File: src/rtl/fetch_stage.sv
// fetch_stage: instruction-fetch stage with a single outstanding imem request.
// Owns the PC, registers fetched instructions into IF/ID, honours the hazard
// stall through a one-entry hold buffer and flushes wrong-path fetches on a
// branch redirect.
// Optional build macro FETCH_PERF_CNT_EN adds redirect_count / fetch_count.
//
// state | meaning
// REQ   | request for pc_q presented to imem, waiting for acceptance
// WAIT  | request accepted, waiting for its response (kill drops it)
// HOLD  | response parked in hold buffer while IF/ID is stalled
module fetch_stage #(
    parameter int unsigned     XLEN     = 32,
    parameter int unsigned     INSTR_W  = 32,
    parameter logic [XLEN-1:0] RESET_PC = 32'h0000_1000
) (
    input  logic               clk,
    input  logic               reset,
    input  logic               takebranch,
    input  logic [XLEN-1:0]    branch_target,
    input  logic               stall,
    output logic               imem_req_valid,
    input  logic               imem_req_ready,
    output logic [XLEN-1:0]    imem_req_addr,
    input  logic               imem_rsp_valid,
    input  logic [INSTR_W-1:0] imem_rsp_data,
    output logic               if_id_valid,
    output logic [XLEN-1:0]    if_id_pc,
    output logic [INSTR_W-1:0] if_id_instr
`ifdef FETCH_PERF_CNT_EN
    ,
    output logic [31:0]        redirect_count,
    output logic [31:0]        fetch_count
`endif
);

    typedef enum logic [1:0] {ST_REQ, ST_WAIT, ST_HOLD} state_e;

    state_e               state_q, state_d;
    logic [XLEN-1:0]      pc_q, pc_d;
    logic [XLEN-1:0]      inflight_pc_q, inflight_pc_d;
    logic                 kill_q, kill_d;
    logic                 hold_valid_q, hold_valid_d;
    logic [XLEN-1:0]      hold_pc_q, hold_pc_d;
    logic [INSTR_W-1:0]   hold_instr_q, hold_instr_d;
    logic                 if_id_valid_q, if_id_valid_d;
    logic [XLEN-1:0]      if_id_pc_q, if_id_pc_d;
    logic [INSTR_W-1:0]   if_id_instr_q, if_id_instr_d;

    logic                 req_fire;
    logic                 load;
    logic [XLEN-1:0]      load_pc;
    logic [INSTR_W-1:0]   load_instr;

    // A redirect in the same cycle suppresses the request so the old PC is never issued.
    assign imem_req_valid = (state_q == ST_REQ) && !takebranch && !reset;
    assign imem_req_addr  = pc_q;
    assign req_fire       = imem_req_valid && imem_req_ready;

    assign if_id_valid = if_id_valid_q;
    assign if_id_pc    = if_id_pc_q;
    assign if_id_instr = if_id_instr_q;

    // Next-state, PC, hold buffer and IF/ID advance; redirect takes priority.
    always_comb begin
        state_d       = state_q;
        pc_d          = pc_q;
        inflight_pc_d = inflight_pc_q;
        kill_d        = kill_q;
        hold_valid_d  = hold_valid_q;
        hold_pc_d     = hold_pc_q;
        hold_instr_d  = hold_instr_q;
        if_id_valid_d = if_id_valid_q;
        if_id_pc_d    = if_id_pc_q;
        if_id_instr_d = if_id_instr_q;
        load          = 1'b0;
        load_pc       = inflight_pc_q;
        load_instr    = imem_rsp_data;

        if (takebranch) begin
            pc_d          = {branch_target[XLEN-1:2], 2'b00};
            if_id_valid_d = 1'b0;
            hold_valid_d  = 1'b0;
            if (state_q == ST_WAIT && !imem_rsp_valid) begin
                // Response still owed for the wrong-path request: drop it on arrival.
                kill_d  = 1'b1;
                state_d = ST_WAIT;
            end else begin
                kill_d  = 1'b0;
                state_d = ST_REQ;
            end
        end else begin
            case (state_q)
                ST_REQ: begin
                    if (req_fire) begin
                        inflight_pc_d = pc_q;
                        pc_d          = pc_q + XLEN'(4);
                        state_d       = ST_WAIT;
                    end
                end
                ST_WAIT: begin
                    if (imem_rsp_valid) begin
                        if (kill_q) begin
                            kill_d  = 1'b0;
                            state_d = ST_REQ;
                        end else if (!stall || !if_id_valid_q) begin
                            load    = 1'b1;
                            state_d = ST_REQ;
                        end else begin
                            hold_valid_d = 1'b1;
                            hold_pc_d    = inflight_pc_q;
                            hold_instr_d = imem_rsp_data;
                            state_d      = ST_HOLD;
                        end
                    end
                end
                ST_HOLD: begin
                    if (!stall) begin
                        load         = 1'b1;
                        load_pc      = hold_pc_q;
                        load_instr   = hold_instr_q;
                        hold_valid_d = 1'b0;
                        state_d      = ST_REQ;
                    end
                end
                default: state_d = ST_REQ;
            endcase

            if (load) begin
                if_id_valid_d = 1'b1;
                if_id_pc_d    = load_pc;
                if_id_instr_d = load_instr;
            end else if (!stall) begin
                if_id_valid_d = 1'b0;
            end
        end
    end

    // State register with synchronous reset.
    always_ff @(posedge clk) begin
        if (reset) begin
            state_q       <= ST_REQ;
            pc_q          <= RESET_PC;
            inflight_pc_q <= '0;
            kill_q        <= 1'b0;
            hold_valid_q  <= 1'b0;
            hold_pc_q     <= '0;
            hold_instr_q  <= '0;
            if_id_valid_q <= 1'b0;
            if_id_pc_q    <= '0;
            if_id_instr_q <= '0;
        end else begin
            state_q       <= state_d;
            pc_q          <= pc_d;
            inflight_pc_q <= inflight_pc_d;
            kill_q        <= kill_d;
            hold_valid_q  <= hold_valid_d;
            hold_pc_q     <= hold_pc_d;
            hold_instr_q  <= hold_instr_d;
            if_id_valid_q <= if_id_valid_d;
            if_id_pc_q    <= if_id_pc_d;
            if_id_instr_q <= if_id_instr_d;
        end
    end

`ifdef FETCH_PERF_CNT_EN
    logic [31:0] redirect_count_q, redirect_count_d;
    logic [31:0] fetch_count_q, fetch_count_d;

    assign redirect_count = redirect_count_q;
    assign fetch_count    = fetch_count_q;

    // Free-running event counters, wrapping at 2^32.
    always_comb begin
        redirect_count_d = redirect_count_q;
        fetch_count_d    = fetch_count_q;
        if (takebranch) redirect_count_d = redirect_count_q + 32'd1;
        if (load)       fetch_count_d    = fetch_count_q + 32'd1;
    end

    // Counter registers with synchronous reset.
    always_ff @(posedge clk) begin
        if (reset) begin
            redirect_count_q <= '0;
            fetch_count_q    <= '0;
        end else begin
            redirect_count_q <= redirect_count_d;
            fetch_count_q    <= fetch_count_d;
        end
    end
`endif

endmodule

File: config.mk
export PLATFORM = asap7
export DESIGN_NAME = fetch_stage
export DESIGN_NICKNAME = d
export VERILOG_FILES = /design/src/rtl/fetch_stage.sv
export SDC_FILE = /design/constraint.sdc
export NUM_CORES = 1
export LEC_CHECK = 0
export BUFFER_PORTS_ARGS = -buffer_cell BUFx2_ASAP7_75t_R
export CAP_MARGIN = 15
export CORE_MARGIN = 0.5
export CORE_UTILIZATION = 38
export CORNER = TC
export DETAILED_ROUTE_END_ITERATION = 8
export PLACE_DENSITY = 0.57
export SLEW_MARGIN = 40
export SYNTH_ARGS = -nofsm -noshare
export SYNTH_HDL_FRONTEND = slang
export SYNTH_SLANG_ARGS = --single-unit
File: constraint.sdc
# times in ps, capacitances in fF
create_clock -name clk -period 340 [get_ports clk]
set_input_delay 34 -clock clk [delete_from_list [all_inputs] [get_ports clk]]
set_output_delay 34 -clock clk [all_outputs]
set_load 0.5 [all_outputs]
---- Word level (Yosys, flattened, before mapping) ----
Cells that the tools add are included.
cells by class
  eq/ne operators ......................... 6
  reduce and logical (&&, ||, !) cells .... 23
  bitwise gates (word level) .............. 3
  mux-type cells .......................... 27
  $add $sub $neg .......................... 1
operator list
  operator               number
  $mux 32                7
  $add 32x3->32 const B  1
  $mux 1                 12
  $mux 2                 6
  $ne 3x3->1 const B     3
  $reduce_and 2->1       4
  $reduce_bool 2->1      4
  $pmux 2 s3             1
  $reduce_and 3->1       2
  $logic_not 1->1        5
  $reduce_and 5->1       1
  $logic_and 1x1->1      4
  $not 1->1              3
  $eq 2x1->1 const B     1
  $eq 2x2->1 const B     1
  $logic_not 2->1        1
  $ne 2x1->1 const B     1
  $pmux 1 s2             1
  $reduce_or 2->1        1
  $logic_or 1x1->1       1
word-level totals
  bits of input ports ..................... 70
  bits in registers ....................... 196
  output and inout bits ................... 98
  logic and storage cells ................. 70

---- Longest topological paths before layout ----
Gate-level depths: netlist of the first run.
  depth in word-level cells ............... 8
  mapped depth ............................ 9
  mapped depth without buffers ............ 5

---- Worst setup path before layout of the first run ----
Ideal clock, no wire load.
  path kind ............................... register -> register
  from .................................... reg pc_q[3] (netlist: imem_req_addr[3])
  to ...................................... reg pc_q[21] (netlist: imem_req_addr[21])
  library setup time ...................... 20.0 ps
  path buffers ............................ 2
  data arrival time ....................... 278.2 ps
  period minus slack after synthesis ...... 298.2 ps
  required time ........................... 320.0 ps
  setup slack ............................. 41.8 ps
  stages on the path, launching flop included .. 8
  path through ............................ DFFHQNx1 > BUFx6f > OR4x1 > BUFx6f > OR4x2 > OR3x1 > XNOR2x2 > AO21x1
between the ends
  word-level cells in the longest chain between the ends .. 4
RTL lines
  what                      line  source
  start: declaration        39    logic [XLEN-1:0] pc_q, pc_d;
  start signal: assignment  153   pc_q <= pc_d;
  $add 32x3->32             96    pc_d = pc_q + XLEN'(4);
  $mux 32                   94    if (req_fire) begin
  $mux 32                   92    case (state_q)
  $mux 32                   79    if (takebranch) begin
Every way passes these cells. The select of a mux whose other input is x is not followed.
A chain may end at the register's enable or synchronous reset.

---- Worst setup path after layout of the first run ----
  from .................................... reg pc_q[10] (netlist: imem_req_addr[10])
  to ...................................... reg pc_q[31] (netlist: imem_req_addr[31])
Same word-level chain as after synthesis.

==> metrics.md, run 1 <==
| Metric | Value |
|---|---|
| Status | completed |
| Crit path launch | imem_req_addr[10]$_SDFFE_PP0P_ |
| DR vias/cell | 7.12 |
| Worst Hold Slack | 4.88 ps |
| Final TNS setup | 0 ps |
| Vias | 10300 |
| Peak VDD IR | 3400 uV |
| Mapped Avg Cell Area | 0.127 sq um |
| Yosys reg bits | 188 |
| M3 layer usage reported by global route | 16.9% |
| Yosys cell types | 32 |
| Fin area | 162 sq um |
| Maxcap violations | 0 |
| Unrepaired setup endpoints after global routing | no |
| Vert. Die Dim | 19.8 um |
| DRC | 0 |
| Synthesized cell area | 134 sq um |
| Slew Viols, Final | 0 |
| Fin. Hold Viols | 0 |
| Number of port buffers | 161 |
| Final setup fails | 0 |
| DIE AREA | 392 sq um |
| Non-Filler Instances | 1440 |
| Worst-Margin Slew | 165 ps |
| Fmax | 3.21 GHz |
| CTS sink cnt | 188 |
| Place WS | 37.9 ps |
| Clk_skew | 6.42 ps |
| Clock power frac | 44.1% |
| Placer Congestion | 0.546 |
| Final HPWL DP | 1900 um |
| WL/cell | 2.09 um |
| First-pass GRT wire length | 4710 um |
| Dpl cells | 1286 |
| Cts repair resizes | 0 |
| Overall power | 1.52 mW |
| R2R Setup Slk | 28 ps |
| Post-synthesis sequential area ratio | 40.9% |
| Combinational Power Share | 10.5% |
| Top area cells in the synthesized netlist | DFFHQNx1, OA211x2, NAND2x1, OA21x2, BUFx2 |
| Hold Path Class | in2reg |
| Root buffer cell | BUFx4 |
| Power per cell area | 9410 nW/um^2 |
| # fillers | 1800 |
| Footprint of the multi-input gates | 65.3 sq um |
| Synth Instances | 1056 |
| Psw | 337 uW |
| Core box area | 349 sq um |
| Max clock buf depth | 2 |
| FP Rows | 69 |
| Final net count | 1359 |
| Util after Layout | 46.4% |
| Share of cells above drive strength 1 | 45.0% |
| CTS tree | done |
| 1st-pass router iterations | 4 |
| DR iter-0 viols | 304 |
| Leak | 157 nW |
| Grt M2 use | 24.6% |
| Internal | 1.19 mW |
| Cell taking the most area after synthesis | DFFHQNx1 |
| WP data required | 414 ps |
| H-Tree Depth | 4 |
| P&R area growth vs syn | 20.6% |
| Relative slew slack | 48.6% |
| Critical path endpoint | imem_req_addr[31]$_SDFFE_PP0P_ |
| R2R cell count | 6 |
| R2r endpoint | imem_req_addr[31]$_SDFFE_PP0P_ |
| Vias in the first global route | 9321 |
| Sequential share of power | 45.4% |
| Switching share of power | 22.1% |
| Post-route setup slack | 28.3 ps |
| Global-route M4 utilization | 2.05% |
| GR peak layer | M2 |
| CP max FO | 8 |
| FF-to-FF Start | imem_req_addr[10]$_SDFFE_PP0P_ |
| Area share of the largest cell type after synthesis | 40.9% |
| Diode count | 0 |
| Die width | 19.8 um |
| Clock latency at the later pin of the worst-skew pair | 87 ps |
| Grt ovf | 0 |
| Arrival time worst endpoint | 386 ps |
| Num CTS Buffers | 17 |
| DP Area | 146 sq um |
| Crit path kind | reg2reg |
| Top Ports | 168 |
| Register Area | 54.8 sq um |
| Largest net degree at the start of global routing | 121 |
| Period minus WS final | 312 ps |
| Final WL | 3010 um |
| CP startpoint kind | flip-flop |
| Antenna-violating nets left | 0 |
| Fin crit share | 91.7% |
| Clock transition at path regs | 18 ps |
| Yosys warns | 1 |
| Starting Density | 38.4% |
| Crit end category | flip-flop |
| Tot GR Track Use | 9.32% |
-- registers in the layout, indices dropped and copies added (netlist names) --
| name | cells |
|---|---|
| hold_pc_q | 30 |
| kill_q | 1 |
| if_id_valid | 1 |
| inflight_pc_q | 30 |
| if_id_pc | 30 |
| if_id_instr | 32 |
| state_q | 2 |
| imem_req_addr | 30 |
| hold_instr_q | 32 |
-- placed cells by master, fill, tap and decap left out, types with 5 or more instances in the layout --
cell      count
AOI211x1     31
BUFx10       22
OA211x2     129
DFFHQNx1    188
NAND2x1     134
OAI21x1       5
BUFx24        6
AND2x2        6
AO32x1        8
BUFx2       284
AND3x1       36
XNOR2x2      11
AND4x1        5
NOR2x1       23
OR2x2         5
OR4x1        53
INVx1       135
AO21x1       52
OR3x1        21
OA21x2       78
BUFx3        30
AOI21x1       9
-- layer usage --
| metal | wire (um) | vias to the layer above |
|---|---|---|
| M3 | 1360 | 484 |
| M2 | 1370 | 5562 |
| M4 | 200 | 115 |
| M5 | 82 | 0 |
| M1 | - | 4095 |
| M6 | 0 | 0 |
| M7 | 0 | - |
-- power groups by stage --
stage / Combinational [mW] / Sequential (mW) / Clock [mW]
2_1_floorplan: 0.100 / 0.710 / 0
3_3_place_gp: 0.135 / 0.714 / 0
3_5_place_dp: 0.135 / 0.714 / 0
4_1_cts: 0.158 / 0.691 / 0.679
5_1_grt: 0.169 / 0.690 / 0.698
6_report: 0.160 / 0.690 / 0.672
-- logic make-up (layout without fill, tap and decap cells) --
kind of cell / after synthesis / in the layout / share of synthesized area, %
flops: 188 / 188 / 40.9
xor+xnor: 12 / 12 / 1.45
compound gates: 321 / 321 / 27.5
other cells: 1 / 4 / 0.0326
buf+inv: 244 / 487 / 10.4
simple gates: 290 / 290 / 19.7
-- worst min-delay path by stage --
stage / from / endpoint / depth (start not counted)
finish: branch_target[12] / imem_req_addr[12]$_SDFFE_PP1P_ / 4
global route: branch_target[24] / imem_req_addr[24]$_SDFFE_PP0P_ / 4
CTS: branch_target[23] / imem_req_addr[23]$_SDFFE_PP0P_ / 5
detailed placement: if_id_pc[3]$_SDFFE_PP0P_ / if_id_pc[3]$_SDFFE_PP0P_ / 1
global placement: if_id_pc[6]$_SDFFE_PP0P_ / if_id_pc[6]$_SDFFE_PP0P_ / 1
floorplan: branch_target[23] / imem_req_addr[23]$_SDFFE_PP0P_ / 2
-- final cells by class --
cell class                 count  area share (%)
tie                            4           0.108
inverter                     137            3.73
timing repair buffer         318            15.1
sequential                   188            33.9
multi-input combinational    623            40.4
clock inverter                 1          0.0721
clock buffer                  31            4.24
tap                          138            2.49
-- cells in the mapped netlist --
cell and instances:
AND2x2 6, AND3x1 36, AND4x1 5, AND5x1 1
AO21x1 53, AO221x1 1, AO22x1 3, AO31x2 1
AO32x1 8, AOI211x1 31, AOI21x1 9, BUFx2 102
BUFx3 3, BUFx6f 2, DFFHQNx1 188, INVx1 137
NAND2x1 134, NOR2x1 23, NOR3x1 1, OA211x2 129
OA21x2 78, OA222x2 2, OAI21x1 5, OAI22x1 1
OR2x2 5, OR3x1 21, OR4x1 53, OR4x2 1
OR5x1 4, TIELOx1 1, XNOR2x1 1, XNOR2x2 11
-- timing repair --
action | 4_1_cts | 5_1_grt
hold endpoints to repair | 92 | 7
hold buffers | 114 | 7
setup buffers | 0 | 0
-- critical path, stage by stage, from the launching register on --
cell and delay (ps):
DFFHQNx1 78, OR4x1 49, OR4x2 61, OR3x1 37, XNOR2x2 30, AO32x1 24
BUFx2 19
Note: power is estimated with default switching activity, not from simulation.
==> run 2, diff against run 1 <==
--- a/config.mk
+++ b/config.mk
@@ -11,6 +11,7 @@
 export CORE_UTILIZATION = 38
 export CORNER = TC
 export DETAILED_ROUTE_END_ITERATION = 8
+export MAX_ROUTING_LAYER = M5
 export PLACE_DENSITY = 0.57
 export SLEW_MARGIN = 40
 export SYNTH_ARGS = -nofsm -noshare
==> metrics.md, run 2 (synthesis results as in run 1) <==
| Metric | Value |
|---|---|
| WHS Path Cells | 4 (unchanged) |
| CP startpoint kind | flip-flop (unchanged) |
| Power per cell area | 8850 nW/um^2 (was 9410 nW/um^2) |
| Grt ovf | 0 (unchanged) |
| Final net count | 1359 (unchanged) |
| Post-route setup slack | -6.30 ps (was 28.3 ps) |
| Dpl cells | 1284 (was 1286) |
| Relative slew slack | 51.4% (was 48.6%) |
| Diode count | 0 (unchanged) |
| Top Ports | 168 (unchanged) |
| Clock transition at path regs | 19 ps (was 18 ps) |
| Fin crit share | 102% (was 91.7%) |
| Antenna-violating nets left | 0 (unchanged) |
| Root buffer cell | BUFx4 (unchanged) |
| Vert. Die Dim | 19.8 um (unchanged) |
| DIE AREA | 392 sq um (unchanged) |
| CTS sink cnt | 188 (unchanged) |
| DR vias/cell | 7.06 (was 7.12) |
| 1st-pass router iterations | 4 (unchanged) |
| P&R area growth vs syn | 19.9% (was 20.6%) |
| CTS tree | done (unchanged) |
| Worst Hold Slack | 5.40 ps (was 4.88 ps) |
| WL/cell | 2.09 um (about the same) |
| Util after Layout | 46.1% (was 46.4%) |
| H-Tree Depth | 4 (unchanged) |
| DP Area | 145 sq um (was 146 sq um) |
| DR iter-0 viols | 219 (was 304) |
| Slew Viols, Final | 0 (unchanged) |
| Starting Density | 38.4% (unchanged) |
| DRC | 0 (unchanged) |
| Share of cells above drive strength 1 | 45.0% (unchanged) |
| Worst-Margin Slew | 156 ps (was 165 ps) |
| Die width | 19.8 um (unchanged) |
| Unrepaired setup endpoints after global routing | no (unchanged) |
| Commonest non-fill, non-tap cells in the layout | BUFx2, DFFHQNx1, INVx1, NAND2x1, OA211x2 (unchanged) |
| # fillers | 1850 (was 1800) |
| Num CTS Buffers | 17 (unchanged) |
| Most common cell after layout, fill and taps aside | BUFx2 (unchanged) |
| FP Rows | 69 (unchanged) |
| CP max FO | 64 (was 8) |
| Fin. Hold Viols | 0 (unchanged) |
| Status | finished with violations (was completed) |
| Maxcap violations | 0 (unchanged) |
| Core box area | 349 sq um (unchanged) |
| Fin area | 161 sq um (was 162 sq um) |
| Tot GR Track Use | 12.1% (was 9.32%) |
| WP data required | 411 ps (was 414 ps) |
| Clk_skew | 7.86 ps (was 6.42 ps) |
| Vias in the first global route | 9404 (was 9321) |
| First-pass GRT wire length | 4700 um (was 4710 um) |
| Max clock buf depth | 2 (unchanged) |
| Period minus WS final | 346 ps (was 312 ps) |
| Crit end category | flip-flop (unchanged) |
| R2R cell count | 7 (was 6) |
| Arrival time worst endpoint | 417 ps (was 386 ps) |
| Hold Path Class | in2reg (unchanged) |
| Clock latency at the later pin of the worst-skew pair | 89 ps (was 87 ps) |
| Violated checks | setup timing |
| Final setup fails | 9 (was 0) |
| Crit path kind | reg2reg (unchanged) |
| Non-Filler Instances | 1440 (unchanged) |
| Final HPWL DP | 1920 um (was 1900 um) |
| Fmax | 2.89 GHz (was 3.21 GHz) |
| Placer Congestion | 0.577 (was 0.546) |
| Leak | 155 nW (was 157 nW) |
| Final WL | 3000 um (was 3010 um) |
| Peak VDD IR | 3510 uV (was 3400 uV) |
| Vias | 10200 (was 10300) |
| Cts repair resizes | 0 (unchanged) |
| Number of port buffers | 161 (unchanged) |
| Largest net degree at the start of global routing | 114 (was 121) |
## run 2: cell count changes in the layout (fill, tap and decap cells not counted)
cell,before,now
BUFx2,284,283
CKINVDCx5p33,0,1
BUFx24,6,3
INVx3,1,4
INVx5,0,2
INVx6,1,2
BUFx10,22,20
BUFx3,30,29
## run 2: report_power, final
part           total, mW  switching [mW]  internal, mW
clock              0.574           0.257         0.318
combinational      0.159          0.0742        0.0845
sequential         0.690          0.0153         0.675
## run 2: layout make-up
type                       instances  area (sq um)  area share [%]
clock buffer                      24          5.00            3.11
clock inverter                     8         0.977           0.607
inverter                         137          6.04            3.75
multi-input combinational        623          65.3            40.6
sequential                       188          54.8            34.1
tap                              138          4.02            2.50
tie                                4         0.175           0.109
timing repair buffer             318          24.5            15.2
## run 2: routing by layer
metal  vias to the layer above  wire, um  track usage (%)
M7                           -         0                -
M6                           0         0                -
M5                           0        85             2.33
M4                         106       163             1.92
M3                         476      1360             17.3
M2                        5485      1400             24.1
M1                        4095         -                -
## run 2: repair_timing
item	CTS	global route
setup endpoints to repair	0	10
hold endpoints to repair	93	7
hold buffers	115	7
setup buffers	0	1
## run 2: final timing paths
kind | startpoint | endpoint | slack [ps]
max reg2reg | state_q[0]$_SDFFE_PP0P_ | hold_pc_q[12]$_SDFFE_PP0P_ | -6
min reg2reg | if_id_pc[6]$_SDFFE_PP0P_ | if_id_pc[6]$_SDFFE_PP0P_ | 58
max | state_q[0]$_SDFFE_PP0P_ | hold_pc_q[12]$_SDFFE_PP0P_ | -6
min | branch_target[17] | imem_req_addr[17]$_SDFFE_PP0P_ | 5
## run 2: per-stage QoR
step	setup slack [ps]	total power, mW	TNS [ps]
floorplan	41.8	0.810	0
CTS	27.2	1.43	0
detailed placement	33.0	0.849	0
finish	-6.30	1.42	-34.9
global route	8.05	1.46	0
global placement	37.1	0.849	0
## run 2: worst max-delay path, stage by stage (launching register included)
cell      delay, ps
DFFHQNx1         63
INVx1            19
AND4x1           41
NAND2x1          16
BUFx10           36
BUFx24           44
NAND2x1          30
OA211x2          31
==> run 3, diff against run 2 <==
--- a/config.mk
+++ b/config.mk
@@ -6,13 +6,14 @@
 export NUM_CORES = 1
 export LEC_CHECK = 0
 export BUFFER_PORTS_ARGS = -buffer_cell BUFx2_ASAP7_75t_R
-export CAP_MARGIN = 15
+export CAP_MARGIN = 10
 export CORE_MARGIN = 0.5
 export CORE_UTILIZATION = 38
 export CORNER = TC
 export DETAILED_ROUTE_END_ITERATION = 8
 export MAX_ROUTING_LAYER = M5
 export PLACE_DENSITY = 0.57
+export RECOVER_POWER = 25
 export SLEW_MARGIN = 40
 export SYNTH_ARGS = -nofsm -noshare
 export SYNTH_HDL_FRONTEND = slang
==> metrics.md, run 3 (synthesis results as in run 1) <==
| Metric | Value |
|---|---|
| Status | finished with violations (unchanged) |
| Violated checks | setup timing (unchanged) |
| Diode count | 0 (unchanged) |
| Grt ovf | 0 (unchanged) |
| DP Area | 145 sq um (unchanged) |
| Vias | 10200 (about the same) |
| R2R cell count | 6 (was 7) |
| 1st-pass router iterations | 4 (unchanged) |
| Util after Layout | 46.1% (about the same) |
| Clk_skew | 7.86 ps (about the same) |
| Clock latency at the later pin of the worst-skew pair | 89 ps (about the same) |
| WHS Path Cells | 4 (unchanged) |
| FP Rows | 69 (unchanged) |
| Worst path bufs/invs | 2 (was 3) |
| Fin area | 161 sq um (about the same) |
| Most common cell after layout, fill and taps aside | BUFx2 (unchanged) |
| DRC | 0 (unchanged) |
| Antenna-violating nets left | 0 (unchanged) |
| CTS sink cnt | 188 (unchanged) |
| Crit end category | flip-flop (unchanged) |
| Placer Congestion | 0.577 (unchanged) |
| # fillers | 1850 (unchanged) |
| Clock transition at path regs | 19 ps (about the same) |
| Number of port buffers | 161 (unchanged) |
| Register Area | 54.8 sq um (unchanged) |
| Largest net degree at the start of global routing | 114 (unchanged) |
| Crit-path leading delay family | simple AND/OR/NAND/NOR gates (was buffers and inverters) |
| Commonest non-fill, non-tap cells in the layout | BUFx2, DFFHQNx1, INVx1, NAND2x1, OA211x2 (unchanged) |
| DR iter-0 viols | 219 (unchanged) |
| First-pass GRT wire length | 4700 um (unchanged) |
| Cts repair resizes | 0 (unchanged) |
| Worst Hold Slack | 5.40 ps (about the same) |
| CTS tree | done (unchanged) |
| Relative slew slack | 51.6% (was 51.4%) |
| Place WS | 33.0 ps (unchanged) |
| Top cell by count, worst path | NAND2x1 (unchanged) |
| Root buffer cell | BUFx4 (unchanged) |
| Share of cells above drive strength 1 | 45.0% (unchanged) |
| DIE AREA | 392 sq um (unchanged) |
| Post-route setup slack | -5.64 ps (was -6.30 ps) |
| WP data required | 411 ps (about the same) |
| Max clock buf depth | 2 (unchanged) |
| Fin. Hold Viols | 0 (unchanged) |
| Crit path kind | reg2reg (unchanged) |
| Final TNS setup | -28.9 ps (was -34.9 ps) |
| Overall power | 1.42 mW (about the same) |
| Vias in the first global route | 9404 (unchanged) |
| H-Tree Depth | 4 (unchanged) |
| Starting Density | 38.4% (unchanged) |
| Non-Filler Instances | 1440 (unchanged) |
| Worst-Margin Slew | 155 ps (was 156 ps) |
| Dpl cells | 1284 (unchanged) |
| Leak | 155 nW (about the same) |
| Peak VDD IR | 3510 uV (about the same) |
| Power per cell area | 8850 nW/um^2 (about the same) |
| Period minus WS final | 346 ps (about the same) |
| Maxcap violations | 0 (unchanged) |
| Arrival time worst endpoint | 416 ps (was 417 ps) |
| CP startpoint kind | flip-flop (unchanged) |
| Top Ports | 168 (unchanged) |
| Final setup fails | 9 (unchanged) |
| Vert. Die Dim | 19.8 um (unchanged) |
| Tot GR Track Use | 12.1% (unchanged) |
| DR vias/cell | 7.06 (about the same) |
| Footprint of the multi-input gates | 65.3 sq um (unchanged) |
| Num CTS Buffers | 17 (unchanged) |
| Hold path start | branch_target[17] (unchanged) |
| Slew Viols, Final | 0 (unchanged) |
| Hold Path Class | in2reg (unchanged) |
| CP max FO | 64 (unchanged) |
| Crit path largest cell delay | 76 ps (was 63 ps) |
| Final net count | 1359 (unchanged) |
| Hold EP | imem_req_addr[17]$_SDFFE_PP0P_ (unchanged) |
| Core box area | 349 sq um (unchanged) |
| Unrepaired setup endpoints after global routing | no (unchanged) |
| FF-to-FF Start | state_q[1]$_SDFFE_PP0P_ (was state_q[0]$_SDFFE_PP0P_) |
| Die width | 19.8 um (unchanged) |
| Final WL | 3000 um (unchanged) |
| Crit-path slowest cell | DFFHQNx1 (unchanged) |
| Final HPWL DP | 1920 um (unchanged) |
| R2r endpoint | hold_pc_q[12]$_SDFFE_PP0P_ (unchanged) |
| WL/cell | 2.09 um (unchanged) |
| Critical path cell sequence | AND4x1, NAND2x1, BUFx10, BUFx24, NAND2x1, OA211x2 (was INVx1, AND4x1, NAND2x1, BUFx10, BUFx24, NAND2x1, OA211x2) |
| P&R area growth vs syn | 19.8% (was 19.9%) |
| Fin crit share | 102% (about the same) |
| R2R Setup Slk | -6 ps (about the same) |
| Fmax | 2.89 GHz (about the same) |
## run 3: changes by cell type in the layout (fill, tap and decap cells not counted)
cell   change
BUFx2      +3
BUFx3      -3
## run 3: timing repair
item,CTS,global route
setup buffers,0,1
endpoints found under the setup margin,0,10
hold endpoints to repair,93,7
hold buffers,115,7
## run 3: worst max-delay path by stage
stage | startpoint | depth (start not counted) | slack [ps] | to
after floorplan | imem_req_addr[3]$_SDFFE_PP0P_ | 7 | 42 | imem_req_addr[21]$_SDFFE_PP0P_
after global placement | state_q[1]$_SDFFE_PP0P_ | 5 | 37 | imem_req_addr[30]$_SDFFE_PP0P_
after detailed placement | state_q[1]$_SDFFE_PP0P_ | 5 | 33 | imem_req_addr[30]$_SDFFE_PP0P_
after CTS | imem_req_addr[10]$_SDFFE_PP0P_ | 6 | 27 | imem_req_addr[31]$_SDFFE_PP0P_
after global routing | state_q[1]$_SDFFE_PP0P_ | 6 | 9 | hold_pc_q[4]$_SDFFE_PP0P_
final | state_q[1]$_SDFFE_PP0P_ | 6 | -6 | hold_pc_q[12]$_SDFFE_PP0P_
## run 3: layout make-up
cell class / instances / area share [%]
multi-input combinational: 623 / 40.6
sequential: 188 / 34.1
timing repair buffer: 318 / 15.2
inverter: 137 / 3.75
clock buffer: 24 / 3.11
tap: 138 / 2.50
clock inverter: 8 / 0.608
tie: 4 / 0.109
## run 3: per-layer routing
layer / wire [um] / up-vias / share of wire, % / GRT usage (%)
M1: - / 4095 / - / -
M2: 1400 / 5490 / 47 / 24.1
M3: 1360 / 474 / 45 / 17.3
M4: 162 / 106 / 5.4 / 1.92
M5: 85 / 0 / 2.8 / 2.33
M6: 0 / 0 / 0 / -
M7: 0 / - / 0 / -
## run 3: worst min-delay path, cell delays in order
cell    delay, ps
BUFx2          15
BUFx2          17
AO21x1         18
OA21x2         22
## run 3: power breakdown
part           switching [mW]  leakage, nW  total [mW]  internal, mW
clock network           0.257         8.42       0.574         0.318
registers              0.0153         41.5       0.690         0.675
logic                  0.0742          105       0.159        0.0844
total                   0.346          155        1.42          1.08
